## config.mk

```make
export PLATFORM = asap7
export DESIGN_NAME = fifo_rd_stream_adapter
export DESIGN_NICKNAME = d
export VERILOG_FILES = /design/src/rtl/fifo_rd_stream_adapter.sv
export SDC_FILE = /design/constraint.sdc
export NUM_CORES = 1
export LEC_CHECK = 0
export ABC_AREA = 1
export BUFFER_PORTS_ARGS = -buffer_cell BUFx2_ASAP7_75t_R
export CORE_MARGIN = 1.5
export CORE_UTILIZATION = 40
export CORNER = TC
export CTS_CLUSTER_DIAMETER = 30
export CTS_CLUSTER_SIZE = 25
export DETAILED_ROUTE_END_ITERATION = 8
export PLACE_DENSITY = 0.63
export SLEW_MARGIN = 20
export SYNTH_ARGS = -nofsm -noshare
export SYNTH_HDL_FRONTEND = slang
export SYNTH_SLANG_ARGS = --single-unit
```

## constraint.sdc

```tcl
# times in ps, capacitances in fF
create_clock -name i_clk -period 295 [get_ports i_clk]
set_input_delay 44.25 -clock i_clk [delete_from_list [all_inputs] [get_ports i_clk]]
set_output_delay 44.25 -clock i_clk [all_outputs]
set_load 5 [all_outputs]
```

## src/rtl/fifo_rd_stream_adapter.sv

```systemverilog
// rtl/fifo_rd_stream_adapter.sv - FIFO read-side pop logic feeding a 2-entry valid/ready skid buffer.
// Optional statistics counters are compiled in with `define FIFO_RD_ADAPTER_STATS_EN.
module fifo_rd_stream_adapter #(
  parameter int    DATA_WIDTH    = 8,
  parameter int    COUNT_WIDTH   = 16,
  parameter string INSTANCE_NAME = "RDADAPT0"
) (
  input  logic                   i_clk,
  input  logic                   i_rst,
  input  logic                   i_enable,
  input  logic                   i_flush,
  input  logic                   i_fifo_empty,
  input  logic [DATA_WIDTH-1:0]  i_fifo_data,
  output logic                   o_fifo_read,
  output logic                   o_valid,
  output logic [DATA_WIDTH-1:0]  o_data,
  input  logic                   i_ready,
  output logic [1:0]             o_count,
`ifdef FIFO_RD_ADAPTER_STATS_EN
  output logic [COUNT_WIDTH-1:0] o_beat_count,
  output logic [COUNT_WIDTH-1:0] o_stall_count,
`endif
  output logic                   o_idle
);

  typedef enum logic [1:0] {EMPTY = 2'd0, ONE = 2'd1, TWO = 2'd2} state_t;

  state_t                  state_q, state_d;
  logic [DATA_WIDTH-1:0]   head_q, head_d;
  logic [DATA_WIDTH-1:0]   buf1_q, buf1_d;
  logic                    push, pop;

  // Pop decision never looks at i_ready, keeping the consumer off the FIFO pointer path.
  assign o_fifo_read = !i_rst && i_enable && !i_flush && !i_fifo_empty &&
                       (state_q == EMPTY || state_q == ONE);
  assign push        = o_fifo_read;
  assign pop         = o_valid && i_ready;
  assign o_valid     = (state_q != EMPTY);
  assign o_data      = head_q;
  assign o_count     = state_q;
  assign o_idle      = (state_q == EMPTY) && i_fifo_empty;

  always_ff @(posedge i_clk or posedge i_rst) begin
    if (i_rst) begin
      state_q <= EMPTY;
      head_q  <= '0;
      buf1_q  <= '0;
    end else begin
      state_q <= state_d;
      head_q  <= head_d;
      buf1_q  <= buf1_d;
    end
  end

  always_comb begin
    state_d = state_q;
    head_d  = head_q;
    buf1_d  = buf1_q;
    if (i_flush) begin
      state_d = EMPTY;
    end else begin
      case (state_q)
        EMPTY: if (push) begin
          state_d = ONE;
          head_d  = i_fifo_data;
        end
        ONE: begin
          if (push && pop) begin
            head_d = i_fifo_data;
          end else if (push) begin
            state_d = TWO;
            buf1_d  = i_fifo_data;
          end else if (pop) begin
            state_d = EMPTY;
          end
        end
        TWO: if (pop) begin
          state_d = ONE;
          head_d  = buf1_q;
        end
        default: state_d = EMPTY;
      endcase
    end
  end

`ifdef FIFO_RD_ADAPTER_STATS_EN
  logic [COUNT_WIDTH-1:0] beat_q, stall_q;

  always_ff @(posedge i_clk or posedge i_rst) begin
    if (i_rst) begin
      beat_q  <= '0;
      stall_q <= '0;
    end else begin
      if (pop && !(&beat_q)) beat_q <= beat_q + 1'b1;
      if (o_valid && !i_ready && !(&stall_q)) stall_q <= stall_q + 1'b1;
    end
  end

  assign o_beat_count  = beat_q;
  assign o_stall_count = stall_q;
`endif

  // Simulation-only sanity checks; synthesis ignores the assertions.
  logic                  hold_q;
  logic [DATA_WIDTH-1:0] prev_data_q;

  always_ff @(posedge i_clk or posedge i_rst) begin
    if (i_rst) begin
      hold_q      <= 1'b0;
      prev_data_q <= '0;
    end else begin
      hold_q      <= o_valid && !i_ready;
      prev_data_q <= o_data;
    end
  end

  always @(posedge i_clk) begin
    if (!i_rst) begin
      assert (COUNT_WIDTH > 0)
        else $error("%s: COUNT_WIDTH must be positive", INSTANCE_NAME);
      assert (!(o_fifo_read && i_fifo_empty))
        else $error("%s: FIFO popped while empty", INSTANCE_NAME);
      assert (!hold_q || (o_data == prev_data_q))
        else $error("%s: o_data changed while stalled", INSTANCE_NAME);
    end
  end

endmodule

```

**Word level (Yosys, flattened, before mapping)**

Cells that the tools add are included.
Widths: inputs -> output; s select.

- Register bits: 18
- Word-level logic and storage cells: 42

- Mux-type cells: 11
- Reduce and logical (&&, ||, !) cells: 17
- Bitwise operators: 2
- Eq/ne operators: 9

Operator list:

| cell | count |
|---|---|
| $mux 8 | 3 |
| $pmux 8 s3 | 1 |
| $mux 2 | 6 |
| $ne 3x3->1 const B | 3 |
| $reduce_and 4->1 | 2 |
| $logic_and 1x1->1 | 7 |
| $pmux 2 s3 | 1 |
| $reduce_and 5->1 | 1 |
| $ne 2x2->1 const B | 2 |
| $ne 4x4->1 const B | 1 |
| $logic_not 1->1 | 3 |
| $reduce_bool 3->1 | 1 |
| $eq 2x1->1 const B | 1 |
| $eq 2x2->1 const B | 1 |
| $logic_not 2->1 | 1 |
| $ne 2x1->1 const B | 1 |
| $not 1->1 | 2 |
| $reduce_bool 2->1 | 1 |
| $logic_or 1x1->1 | 1 |

**Logic depth before layout (Yosys ltp)**

Gate-level depths: netlist of run 1.

- Depth in word-level cells: 9
- Depth in mapped cells: 9
- Gate-level depth less buffers: 8

**Worst setup path before layout of run 1**

Ideal clock, no wire load.

- Kind: reg2reg
- From: register state_q[1] (netlist: o_count[1])
- To: register head_q[0] (netlist: o_data[0])
- Stages on the path, launching flop included: 7
- Period minus slack after synthesis: 284.4 ps
- Data arrival time: 257.5 ps
- Setup time: 26.9 ps
- Slack: 10.6 ps
- Buffers on the path: 0
- Cell sequence: DFFASRHQNx1 INVx6 NOR2x2 NAND3x1 NAND2x1 AND2x4 OAI21x1

- Cells in the longest elaborated chain, start to end: 6
- Elaborated cells on any way between the ends: 14
- Classes of those cells: 5 x eq/ne; 1 x mux; 8 x reduce/logical

Ends and longest elaborated chain:

| what | RTL line | source |
|---|---|---|
| from (decl) | 28 | `state_t state_q, state_d;` |
| from (signal assigned) | 49 | `state_q <= state_d;` |
| $eq 2x1->1 / $logic_not 2->1 (equally long branches) | 35, 62 |  |
| $logic_or 1x1->1 | 35 | `(state_q == EMPTY \|\| state_q == ONE);` |
| $logic_and 1x1->1 | 34 | `assign o_fifo_read = !i_rst && i_enable && !i_flush && !i_fifo_empty &&` |
| $logic_and 1x1->1 | 68 | `if (push && pop) begin` |
| $ne 2x1->1 (no source line) | n/a |  |
| $reduce_and 5->1 (no source line) | n/a |  |
| to (signal assigned) | 46 | `head_q <= '0;` |
| to (signal assigned) | 50 | `head_q <= head_d;` |
| to (decl) | 29 | `logic [DATA_WIDTH-1:0] head_q, head_d;` |

Several ways; a longest one is shown, not always the timed one.
A chain may end at the register's enable or synchronous reset.

**Worst setup path after layout of run 1**

- From: register state_q[1] (netlist: o_count[1])
- To: output o_idle

- Cells in the longest elaborated chain, start to end: 2

Ends and longest elaborated chain:

| what | RTL line | source |
|---|---|---|
| $logic_not 2->1 | 41 | `assign o_idle = (state_q == EMPTY) && i_fifo_empty;` |
| $logic_and 1x1->1 | 41 |  |
| to (decl) | 23 | `output logic o_idle` |

Every way passes these cells.

==> results of run 1 <==
-- cell families (layout without fill, tap and decap cells) --
group / after synthesis / after routing / share of synthesized area [%]
AOI/OAI and AO/OA: 35 / 35 / 21.25
buffers and inverters: 25 / 55 / 9.769
DFF: 18 / 18 / 40.10
other: 1 / 18 / 0.2571
and+or+nand+nor: 43 / 43 / 28.62
-- per-layer routing --
| metal | GRT usage [%] | share of wire [%] | up-vias |
|---|---|---|---|
| M7 | 0 | 0 | - |
| M5 | 1.702 | 6.1 | 0 |
| M1 | - | - | 464 |
| M6 | 0 | 0 | 0 |
| M2 | 9.061 | 42 | 597 |
| M4 | 1.369 | 6.8 | 20 |
| M3 | 7.190 | 45 | 50 |
-- registers in the layout, indices dropped and copies added, names as in the netlist --
name / flops
o_data: 8
buf1_q: 8
o_count: 2
-- cells in the final DEF, fill, tap and decap left out, types with 2 or more instances in the layout --
cell / n
DFFASRHQNx1: 18
BUFx3: 6
AOI21x1: 5
NOR2x2: 2
NAND2x1: 6
NAND3x1: 11
BUFx2: 29
OAI21x1: 13
AO21x1: 15
TIEHIx1: 18
INVx1: 17
NOR2x1: 20
-- worst max-delay path: stages (launching register included) --
cell         delay, ps
DFFASRHQNx1         81
BUFx3               33
NAND2x1             25
NOR2x1              15
BUFx2               29
-- report_power, final --
part           leakage [nW]  switching, mW  total, mW  internal, mW
clock                 0.205         0.0206     0.0313        0.0106
sequential             3.27         0.0253      0.136         0.111
combinational          11.2          0.120      0.190        0.0699
total                  14.6          0.166      0.357         0.191
-- per-stage QoR --
step / util, % / hold slack, ps
2_1_floorplan: - / 43.33
3_3_place_gp: 51.85 / 56.73
3_5_place_dp: 51.85 / 56.95
4_1_cts: 52.39 / 16.50
5_1_grt: 52.39 / 12.91
6_report: 52.39 / 17.72
-- cell type report --
| cell class | count | area (µm²) |
|---|---|---|
| Fill cell | 235 | 19.16 |
| Multi-Input combinational cell | 78 | 8.486 |
| Sequential cell | 18 | 6.823 |
| Timing Repair Buffer | 32 | 2.420 |
| Tap cell | 46 | 1.341 |
| Inverter | 20 | 1.006 |
| Tie cell | 18 | 0.7873 |
| Clock buffer | 3 | 0.2187 |
-- path summary, 6_finish.rpt --
kind                                start   endpoint  cells after the start
max                            o_count[1]     o_idle                      4
min                        i_fifo_data[2]  buf1_q[2]                      2
max reg2reg                    o_count[1]  o_data[6]                      7
min reg2reg                     o_data[7]  o_data[7]                      1
max in group asynchronous           i_rst  buf1_q[6]                      3
min in group asynchronous           i_rst  o_data[0]                      3
==> flow_metrics.env, run 1 <==
export IMPL_ys_warnings_count=1
export IMPL_fin_crit_ps=272.9
export IMPL_setup_slack_ps=22.06
export IMPL_cts_clk_slew_worst_paths_ps=29
export IMPL_dp_hpwl_um=239.2
export IMPL_postCtsHoldBufs=0
export IMPL_cp_end_kind="output pin"
export IMPL_vdd_ir_drop_max_uv=4437
export IMPL_m2_length_um=117
export IMPL_finalSetupTns_ps=0
export IMPL_worst_pin_slew_ps=84.29
export IMPL_yosysUniqueCellTypes=23
export IMPL_rsz0062_at_grt="false"
export IMPL_grt_usage_pct=3.938
export IMPL_wl_m4_um=19
export IMPL_grt_pass1_wl_um=465
export IMPL_cts_buffers=3
export IMPL_r2r_setup_slack_ps=22
export IMPL_ys_top_cells_by_count="NOR2x1 (20), DFFASRHQNx1 (18), INVx1 (17)"
export IMPL_drc=0
export IMPL_power_total_mw=0.3574
export IMPL_hold_viol=0
export IMPL_crit_required_ps=251
export IMPL_synth_main_ff_cell="DFFASRHQNx1"
export IMPL_holdCritPathClass="in -> reg"
export IMPL_route_m3_wl_um=124
export IMPL_vias=1131
export IMPL_grt_ovfl_total=0
export IMPL_grt_pass1_vias=1069
export IMPL_critical_path_class="reg -> out"
export IMPL_synth_top_area_share_pct=40.10
export IMPL_clock_sinks=18
export IMPL_die_h_um=9.522
export IMPL_start_util_pct=42.28
export IMPL_synth_area_leaders="DFFASRHQNx1 (40%), NAND3x1 (10%), NOR2x1 (10%), OAI21x1 (8.9%), AO21x1 (7.7%)"
export IMPL_fin_area_um2=21.08
export IMPL_seq_area_frac_synth_pct=40.10
export IMPL_port_buffers=26
export IMPL_num_nets_final=185
export IMPL_worstPathArrival_ps=229
export IMPL_firstDrtPassIters=2
export IMPL_clock_latency_ps=44
export IMPL_final_instance_count_excl_fill=215
export IMPL_pre_cts_ws_ps=21.24
export IMPL_fin_crit_sh_pct=92.52
export IMPL_p_leak_nw=14.63
export IMPL_syn_area_um2=17.02
export IMPL_placed_area_um2=20.86
export IMPL_synth_top_area_cell="DFFASRHQNx1"
export IMPL_cts_tree="built"
export IMPL_synth_cells=122
export IMPL_cp_max_fo=4
export IMPL_drtIter0Drc=21
export IMPL_die_area_um2=90.67
export IMPL_cts_setup_buffers=0
export IMPL_outcome="complete, no violations"
export IMPL_antennaDiodeCount=0
export IMPL_ys_seq_elements=18
export IMPL_setup_viol=0
export IMPL_fin_skew_ps=3.931
export IMPL_fmax_mhz=3664
export IMPL_ios=27
export IMPL_start_kind="flip-flop"
export IMPL_yosysMostFrequentCell="NOR2x1"
export IMPL_maxCapViolCount=0
export IMPL_syn2layout_area_growth_pct=23.91
export IMPL_synth_area_per_cell_um2=0.1395
export IMPL_maxSlewViolCount=0
export IMPL_antenna_left=0
export IMPL_timing_slew_headroom_pct=73.66
export IMPL_final_layout_size_suffix_gt1_share_pct=26.04
export IMPL_drt_total_wl_um=278
export IMPL_die_w_um=9.522
export IMPL_powerDensity_nw_per_um2=16950
export IMPL_core_um2=40.24
export IMPL_cts_root_buf="BUFx2"
export IMPL_ctsResizeCount=0
export IMPL_rows=23
export IMPL_vias_per_cell=5.260
export IMPL_async_reset_ff_share_pct=100.0
export IMPL_place_inst=212
export IMPL_clockBufferDepth=2
export IMPL_gp_congestion=0.4836
export IMPL_cts_htree_levels=1
export IMPL_grt_max_degree=19
export IMPL_post_drt_wl_per_cell_um=1.293
Power figures use the tool's default switching activity.
==> run 2: changes to the inputs <==
MAX_ROUTING_LAYER = M5   (was default)
==> run 2 against run 1 <==
  * Clock power is 42% higher
  * Clock skew is 0.12 ps higher
  * Critical path depth stayed put
  * Largest power group unchanged
==> flow_metrics.env, run 2 (synthesis gave the netlist of run 1 again) <==
export IMPL_vias_per_cell=5.167
export IMPL_grt_pass1_wl_um=484
export IMPL_holdPathEnd="buf1_q[1]"
export IMPL_ios=27
export IMPL_vias=1116
export IMPL_grtUsagem3_pct=7.051
export IMPL_setup_viol=0
export IMPL_m2_length_um=118
export IMPL_setup_slack_ps=21.04
export IMPL_worst_pin_slew_ps=77.13
export IMPL_drc=0
export IMPL_power_total_mw=0.3707
export IMPL_timing_slew_headroom_pct=75.90
export IMPL_clockBufferDepth=2
export IMPL_critical_path_cell_chain="BUFx3 > NAND2x1 > NOR2x1 > BUFx2"
export IMPL_final_util_pct=52.83
export IMPL_final_cell_mix="BUFx2 (29), NOR2x1 (20), DFFASRHQNx1 (18), TIEHIx1 (18), INVx1 (17)"
export IMPL_place_inst=212
export IMPL_hold_viol=0
export IMPL_top_usage_layer="M2"
export IMPL_rsz0062_at_grt="false"
export IMPL_critical_path_max_stage_delay_ps=81
export IMPL_syn2layout_area_growth_pct=24.93
export IMPL_start_kind="flip-flop"
export IMPL_cp_max_fo=4
export IMPL_maxCapViolCount=0
export IMPL_gr_usage_m2_pct=9.730
export IMPL_port_buffers=26
export IMPL_core_um2=40.24
export IMPL_placed_area_um2=20.86
export IMPL_powerDensity_nw_per_um2=17440
export IMPL_die_w_um=9.522
export IMPL_num_nets_final=185
export IMPL_rows=23
export IMPL_fmax_mhz=3650
export IMPL_cts_setup_buffers=0
export IMPL_r2r_setup_slack_ps=23
export IMPL_crit_required_ps=251
export IMPL_cts_htree_levels=1
export IMPL_r2r_cells=7
export IMPL_final_layout_size_suffix_gt1_share_pct=26.47
export IMPL_critical_path_class="reg -> out"
export IMPL_holdPathStages=2
export IMPL_antennaDiodeCount=0
export IMPL_p_leak_nw=14.86
export IMPL_dp_hpwl_um=238.2
export IMPL_outcome="complete, no violations"
export IMPL_postCtsHoldBufs=0
export IMPL_grt_m4_usage_pct=1.414
export IMPL_whs_ps=15.15
export IMPL_die_area_um2=90.67
export IMPL_grt_pass1_vias=1110
export IMPL_route_m3_wl_um=121
export IMPL_ctsResizeCount=0
export IMPL_pre_cts_ws_ps=20.77
export IMPL_grt_usage_pct=5.386
export IMPL_cts_clk_slew_worst_paths_ps=32
export IMPL_cts_tree="built"
export IMPL_fin_crit_ps=274.0
export IMPL_cts_root_buf="BUFx2"
export IMPL_clock_latency_ps=46
export IMPL_clock_sinks=18
export IMPL_grt_ovfl_total=0
export IMPL_drtIter0Drc=31
export IMPL_cts_buffers=3
export IMPL_worstHoldStart="i_fifo_data[1]"
export IMPL_crit_family="flip-flops"
export IMPL_gp_congestion=0.5288
export IMPL_final_instance_count_excl_fill=216
export IMPL_cp_end_kind="output pin"
export IMPL_firstDrtPassIters=2
export IMPL_fin_crit_sh_pct=92.87
export IMPL_cp_num_buf_inv=2
export IMPL_finalSetupTns_ps=0
export IMPL_holdCritPathClass="in -> reg"
export IMPL_fin_area_um2=21.26
export IMPL_fin_skew_ps=4.054
export IMPL_wl_m4_um=16
export IMPL_drt_total_wl_um=280
export IMPL_r2r_start="o_count[1]"
export IMPL_slowest_stage="DFFASRHQNx1"
export IMPL_start_util_pct=42.28
export IMPL_vdd_ir_drop_max_uv=4325
export IMPL_worstPathArrival_ps=230
export IMPL_die_h_um=9.522
export IMPL_antenna_left=0
export IMPL_grt_max_degree=19
export IMPL_maxSlewViolCount=0
export IMPL_layout_cells_most_common="BUFx2"
export IMPL_rr_endpoint="o_data[4]"
export IMPL_post_drt_wl_per_cell_um=1.296
-- run 2: cell types whose count changed in the layout (fill, tap and decap cells not counted) --
| cell | change |
|---|---|
| BUFx8 | +1 |
-- run 2: worst max-delay path by stage --
| stage | from | to | slack (ps) | cells after the start |
|---|---|---|---|---|
| floorplan | o_count[1] | o_data[0] | 11 | 6 |
| global placement | o_count[1] | o_data[7] | 26 | 7 |
| detailed placement | o_count[1] | o_data[5] | 21 | 7 |
| CTS | o_count[1] | o_idle | 19 | 4 |
| global route | o_count[1] | o_idle | 10 | 4 |
| finish | o_count[1] | o_idle | 21 | 4 |
-- run 2: final cells by class --
type / instances / area, µm²
inverter: 20 / 1.006
tap: 46 / 1.341
sequential: 18 / 6.823
clock buffer: 4 / 0.3937
multi-input combinational: 78 / 8.486
tie: 18 / 0.7873
fill: 230 / 18.98
timing repair buffer: 32 / 2.420
-- run 2: worst reg2reg max path: stages, from the launching register on --
cell	delay, ps
DFFASRHQNx1	81
BUFx3	33
NAND2x1	26
INVx1	23
AOI21x1	30
BUFx3	37
NAND3x1	15
OAI21x1	10
-- run 2: per-layer routing --
metal,up-vias,part of all wire [%]
M6,0,0
M1,465,-
M3,49,43
M4,19,5.7
M5,0,8.6
M7,-,0
M2,583,42
-- run 2: power by group --
group | internal, mW | leakage [nW] | switching, mW
Sequential | 0.111 | 3.27 | 0.0248
Combinational | 0.0699 | 11.2 | 0.121
Clock | 0.0218 | 0.443 | 0.0224
==> run 3: changes to the inputs <==
ABC_AREA = default   (was 1)
CTS_BUF_LIST = BUFx16f_ASAP7_75t_R   (was default)
==> run 3 against run 2 <==
  * Final cell count down 7.4%
  * Fmax up 2.5%
  * Non-clock buffer count down 3
  * Largest cell class is now flip-flops and latches
==> flow_metrics.env, run 3 <==
export IMPL_finalSetupTns_ps=0
export IMPL_outcome="complete, no violations"
export IMPL_die_h_um=9.103
export IMPL_cts_root_buf="BUFx16f"
export IMPL_setup_viol=0
export IMPL_antenna_left=0
export IMPL_grt_ovfl_total=0
export IMPL_drt_total_wl_um=310
export IMPL_r2r_cells=4
export IMPL_num_nets_final=171
export IMPL_rr_endpoint="o_data[6]"
export IMPL_p_int_mw=0.1599
export IMPL_r2r_setup_slack_ps=40
export IMPL_final_layout_size_suffix_gt1_share_pct=26.92
export IMPL_worst_pin_slew_ps=150.9
export IMPL_gp_congestion=0.5256
export IMPL_timing_slew_headroom_pct=52.85
export IMPL_post_drt_wl_per_cell_um=1.550
export IMPL_fmax_mhz=3740
export IMPL_synth_main_ff_cell="DFFASRHQNx1"
export IMPL_core_um2=35.93
export IMPL_ys_top_cells_by_count="INVx1 (21), DFFASRHQNx1 (18), AND3x1 (10), OR3x1 (10), AO21x1 (9)"
export IMPL_cp_end_kind="output pin"
export IMPL_fillers=199
export IMPL_grt_pass1_wl_um=498
export IMPL_ios=27
export IMPL_swShare_pct=30.37
export IMPL_die_w_um=9.103
export IMPL_fin_crit_ps=267.4
export IMPL_port_buffers=26
export IMPL_p_sw_mw=0.06974
export IMPL_power_total_mw=0.2296
export IMPL_path_depth=2
export IMPL_dp_hpwl_um=242.3
export IMPL_vias_per_cell=5.715
export IMPL_grt_usage_pct=6.214
export IMPL_seq_area_frac_synth_pct=45.79
export IMPL_pwr_share_seq_pct=31.1
export IMPL_synth_top_area_cell="DFFASRHQNx1"
export IMPL_synth_cells=112
export IMPL_yosysUniqueCellTypes=17
export IMPL_maxCapViolCount=0
export IMPL_layout_cells_most_common="BUFx2"
export IMPL_holdCritPathClass="in -> reg"
export IMPL_powerDensity_nw_per_um2=11790
export IMPL_critical_path_endpoint="o_fifo_read"
export IMPL_synth_top_area_share_pct=45.79
export IMPL_crit_required_ps=251
export IMPL_fin_crit_sh_pct=90.64
export IMPL_ys_seq_elements=18
export IMPL_maxSlewViolCount=0
export IMPL_drtIter0Drc=45
export IMPL_antennaDiodeCount=0
export IMPL_vdd_ir_drop_max_uv=3845
export IMPL_cts_clk_slew_worst_paths_ps=10
export IMPL_cp_max_fo=10
export IMPL_pwr_share_comb_pct=25.1
export IMPL_r2r_start="o_count[1]"
export IMPL_fin_skew_ps=1.176
export IMPL_syn2layout_area_growth_pct=30.72
export IMPL_start_util_pct=41.48
export IMPL_critical_path_max_stage_delay_ps=74
export IMPL_start_kind="flip-flop"
export IMPL_die_area_um2=82.86
export IMPL_synth_area_leaders="DFFASRHQNx1 (46%), AOI21x1 (6.3%), OAI21x1 (6.3%), INVx1 (6.2%), AND3x1 (5.9%)"
export IMPL_syn_area_um2=14.90
export IMPL_ys_warnings_count=1
export IMPL_grt_max_degree=19
export IMPL_cts_buffers=3
export IMPL_rsz0062_at_grt="false"
export IMPL_postCtsHoldBufs=0
export IMPL_cts_setup_buffers=0
export IMPL_p_leak_nw=13.98
export IMPL_yosysMostFrequentCell="INVx1"
export IMPL_hold_viol=0
export IMPL_final_cell_mix="BUFx2 (26), INVx1 (21), DFFASRHQNx1 (18), TIEHIx1 (18)"
export IMPL_clock_latency_ps=36
export IMPL_clock_sinks=18
export IMPL_whs_ps=34.84
export IMPL_grt_pass1_vias=1079
export IMPL_ctsResizeCount=0
export IMPL_cts_htree_levels=1
export IMPL_critPathLaunch="o_count[1]"
export IMPL_p_clk_share_pct=43.8
export IMPL_slowest_stage="DFFASRHQNx1"
export IMPL_drc=0
export IMPL_firstDrtPassIters=3
export IMPL_vias=1143
export IMPL_worstPathArrival_ps=223
export IMPL_synth_area_per_cell_um2=0.1330
export IMPL_async_reset_ff_share_pct=100.0
export IMPL_clockBufferDepth=2
export IMPL_rows=22
export IMPL_crit_family="flip-flops"
export IMPL_cts_tree="built"
export IMPL_critical_path_cell_chain="AND4x1 > BUFx2"
export IMPL_critical_path_class="reg -> out"
export IMPL_cp_num_buf_inv=1
run 3: cell count changes after synthesis, sizes merged, moves of 2 or more:
cell   previous run  this run
AND3              1        10
AND4              0         4
NAND2             7         5
NOR2             22         3
OAI21            13         8
AO21             16         9
NAND3            11         0
OR3               0        10
AOI21             5         8
OA21              1         8
run 3: routing by layer:
layer	part of all wire [%]	global-route usage, %	vias to the layer above	routed length (µm)
M7	0	-	-	0
M6	0	-	0	0
M5	5.8	1.962	0	18
M4	6.1	1.020	22	19
M3	48	8.844	65	150
M2	39	11.52	616	122
M1	-	-	440	-
run 3: worst min path at each step:
| stage | start | to | slack [ps] | cells after the start |
|---|---|---|---|---|
| after floorplan | i_fifo_data[0] | o_data[0] | 52 | 2 |
| after global placement | buf1_q[5] | buf1_q[5] | 57 | 1 |
| after detailed placement | buf1_q[5] | buf1_q[5] | 58 | 1 |
| after CTS | i_fifo_data[2] | o_data[2] | 34 | 3 |
| after global routing | i_fifo_data[4] | buf1_q[4] | 36 | 2 |
| final | i_fifo_data[2] | o_data[2] | 35 | 3 |
run 3: power groups by stage:
stage | combinational, mW | clock (mW) | sequential (mW)
floorplan | 0.0428 | 0 | 0.0711
global placement | 0.0576 | 0 | 0.0722
detailed placement | 0.0581 | 0 | 0.0724
CTS | 0.0583 | 0.101 | 0.0715
global route | 0.0606 | 0.104 | 0.0720
finish | 0.0576 | 0.101 | 0.0714
run 3: final cells by class:
type	instances	area, µm²	share of cell area, %
multi-input combinational	66	6.488	33.31
tie	18	0.7873	4.042
tap	44	1.283	6.587
inverter	21	0.9185	4.716
clock inverter	1	0.05832	0.2994
timing repair buffer	29	2.158	11.08
sequential	18	6.823	35.03
clock buffer	3	0.9623	4.940
run 3: tightest hold or removal path, cell delays in order:
cell	delay [ps]
BUFx2	17
AOI21x1	12
OAI21x1	9
run 3: cell families (layout without fill, tap and decap cells):
| kind of cell | Yosys count | in the layout | synth area share, % |
|---|---|---|---|
| AOI/OAI and AO/OA | 33 | 33 | 23.29 |
| and+or+nand+nor | 33 | 33 | 20.25 |
| buffers and inverters | 27 | 54 | 10.37 |
| DFF | 18 | 18 | 45.79 |
| other | 1 | 18 | 0.2935 |
run 3: through the flow:
stage                     setup WS, ps  instances  utilization (%)  area (µm²)
after global routing             20.82        200            54.22       19.48
after floorplan                  58.23        129                -       15.64
after CTS                        26.88        200            54.22       19.48
after global placement           43.91        196            51.38       18.46
final                            27.62        200            54.22       19.48
after detailed placement         37.53        196            51.38       18.46
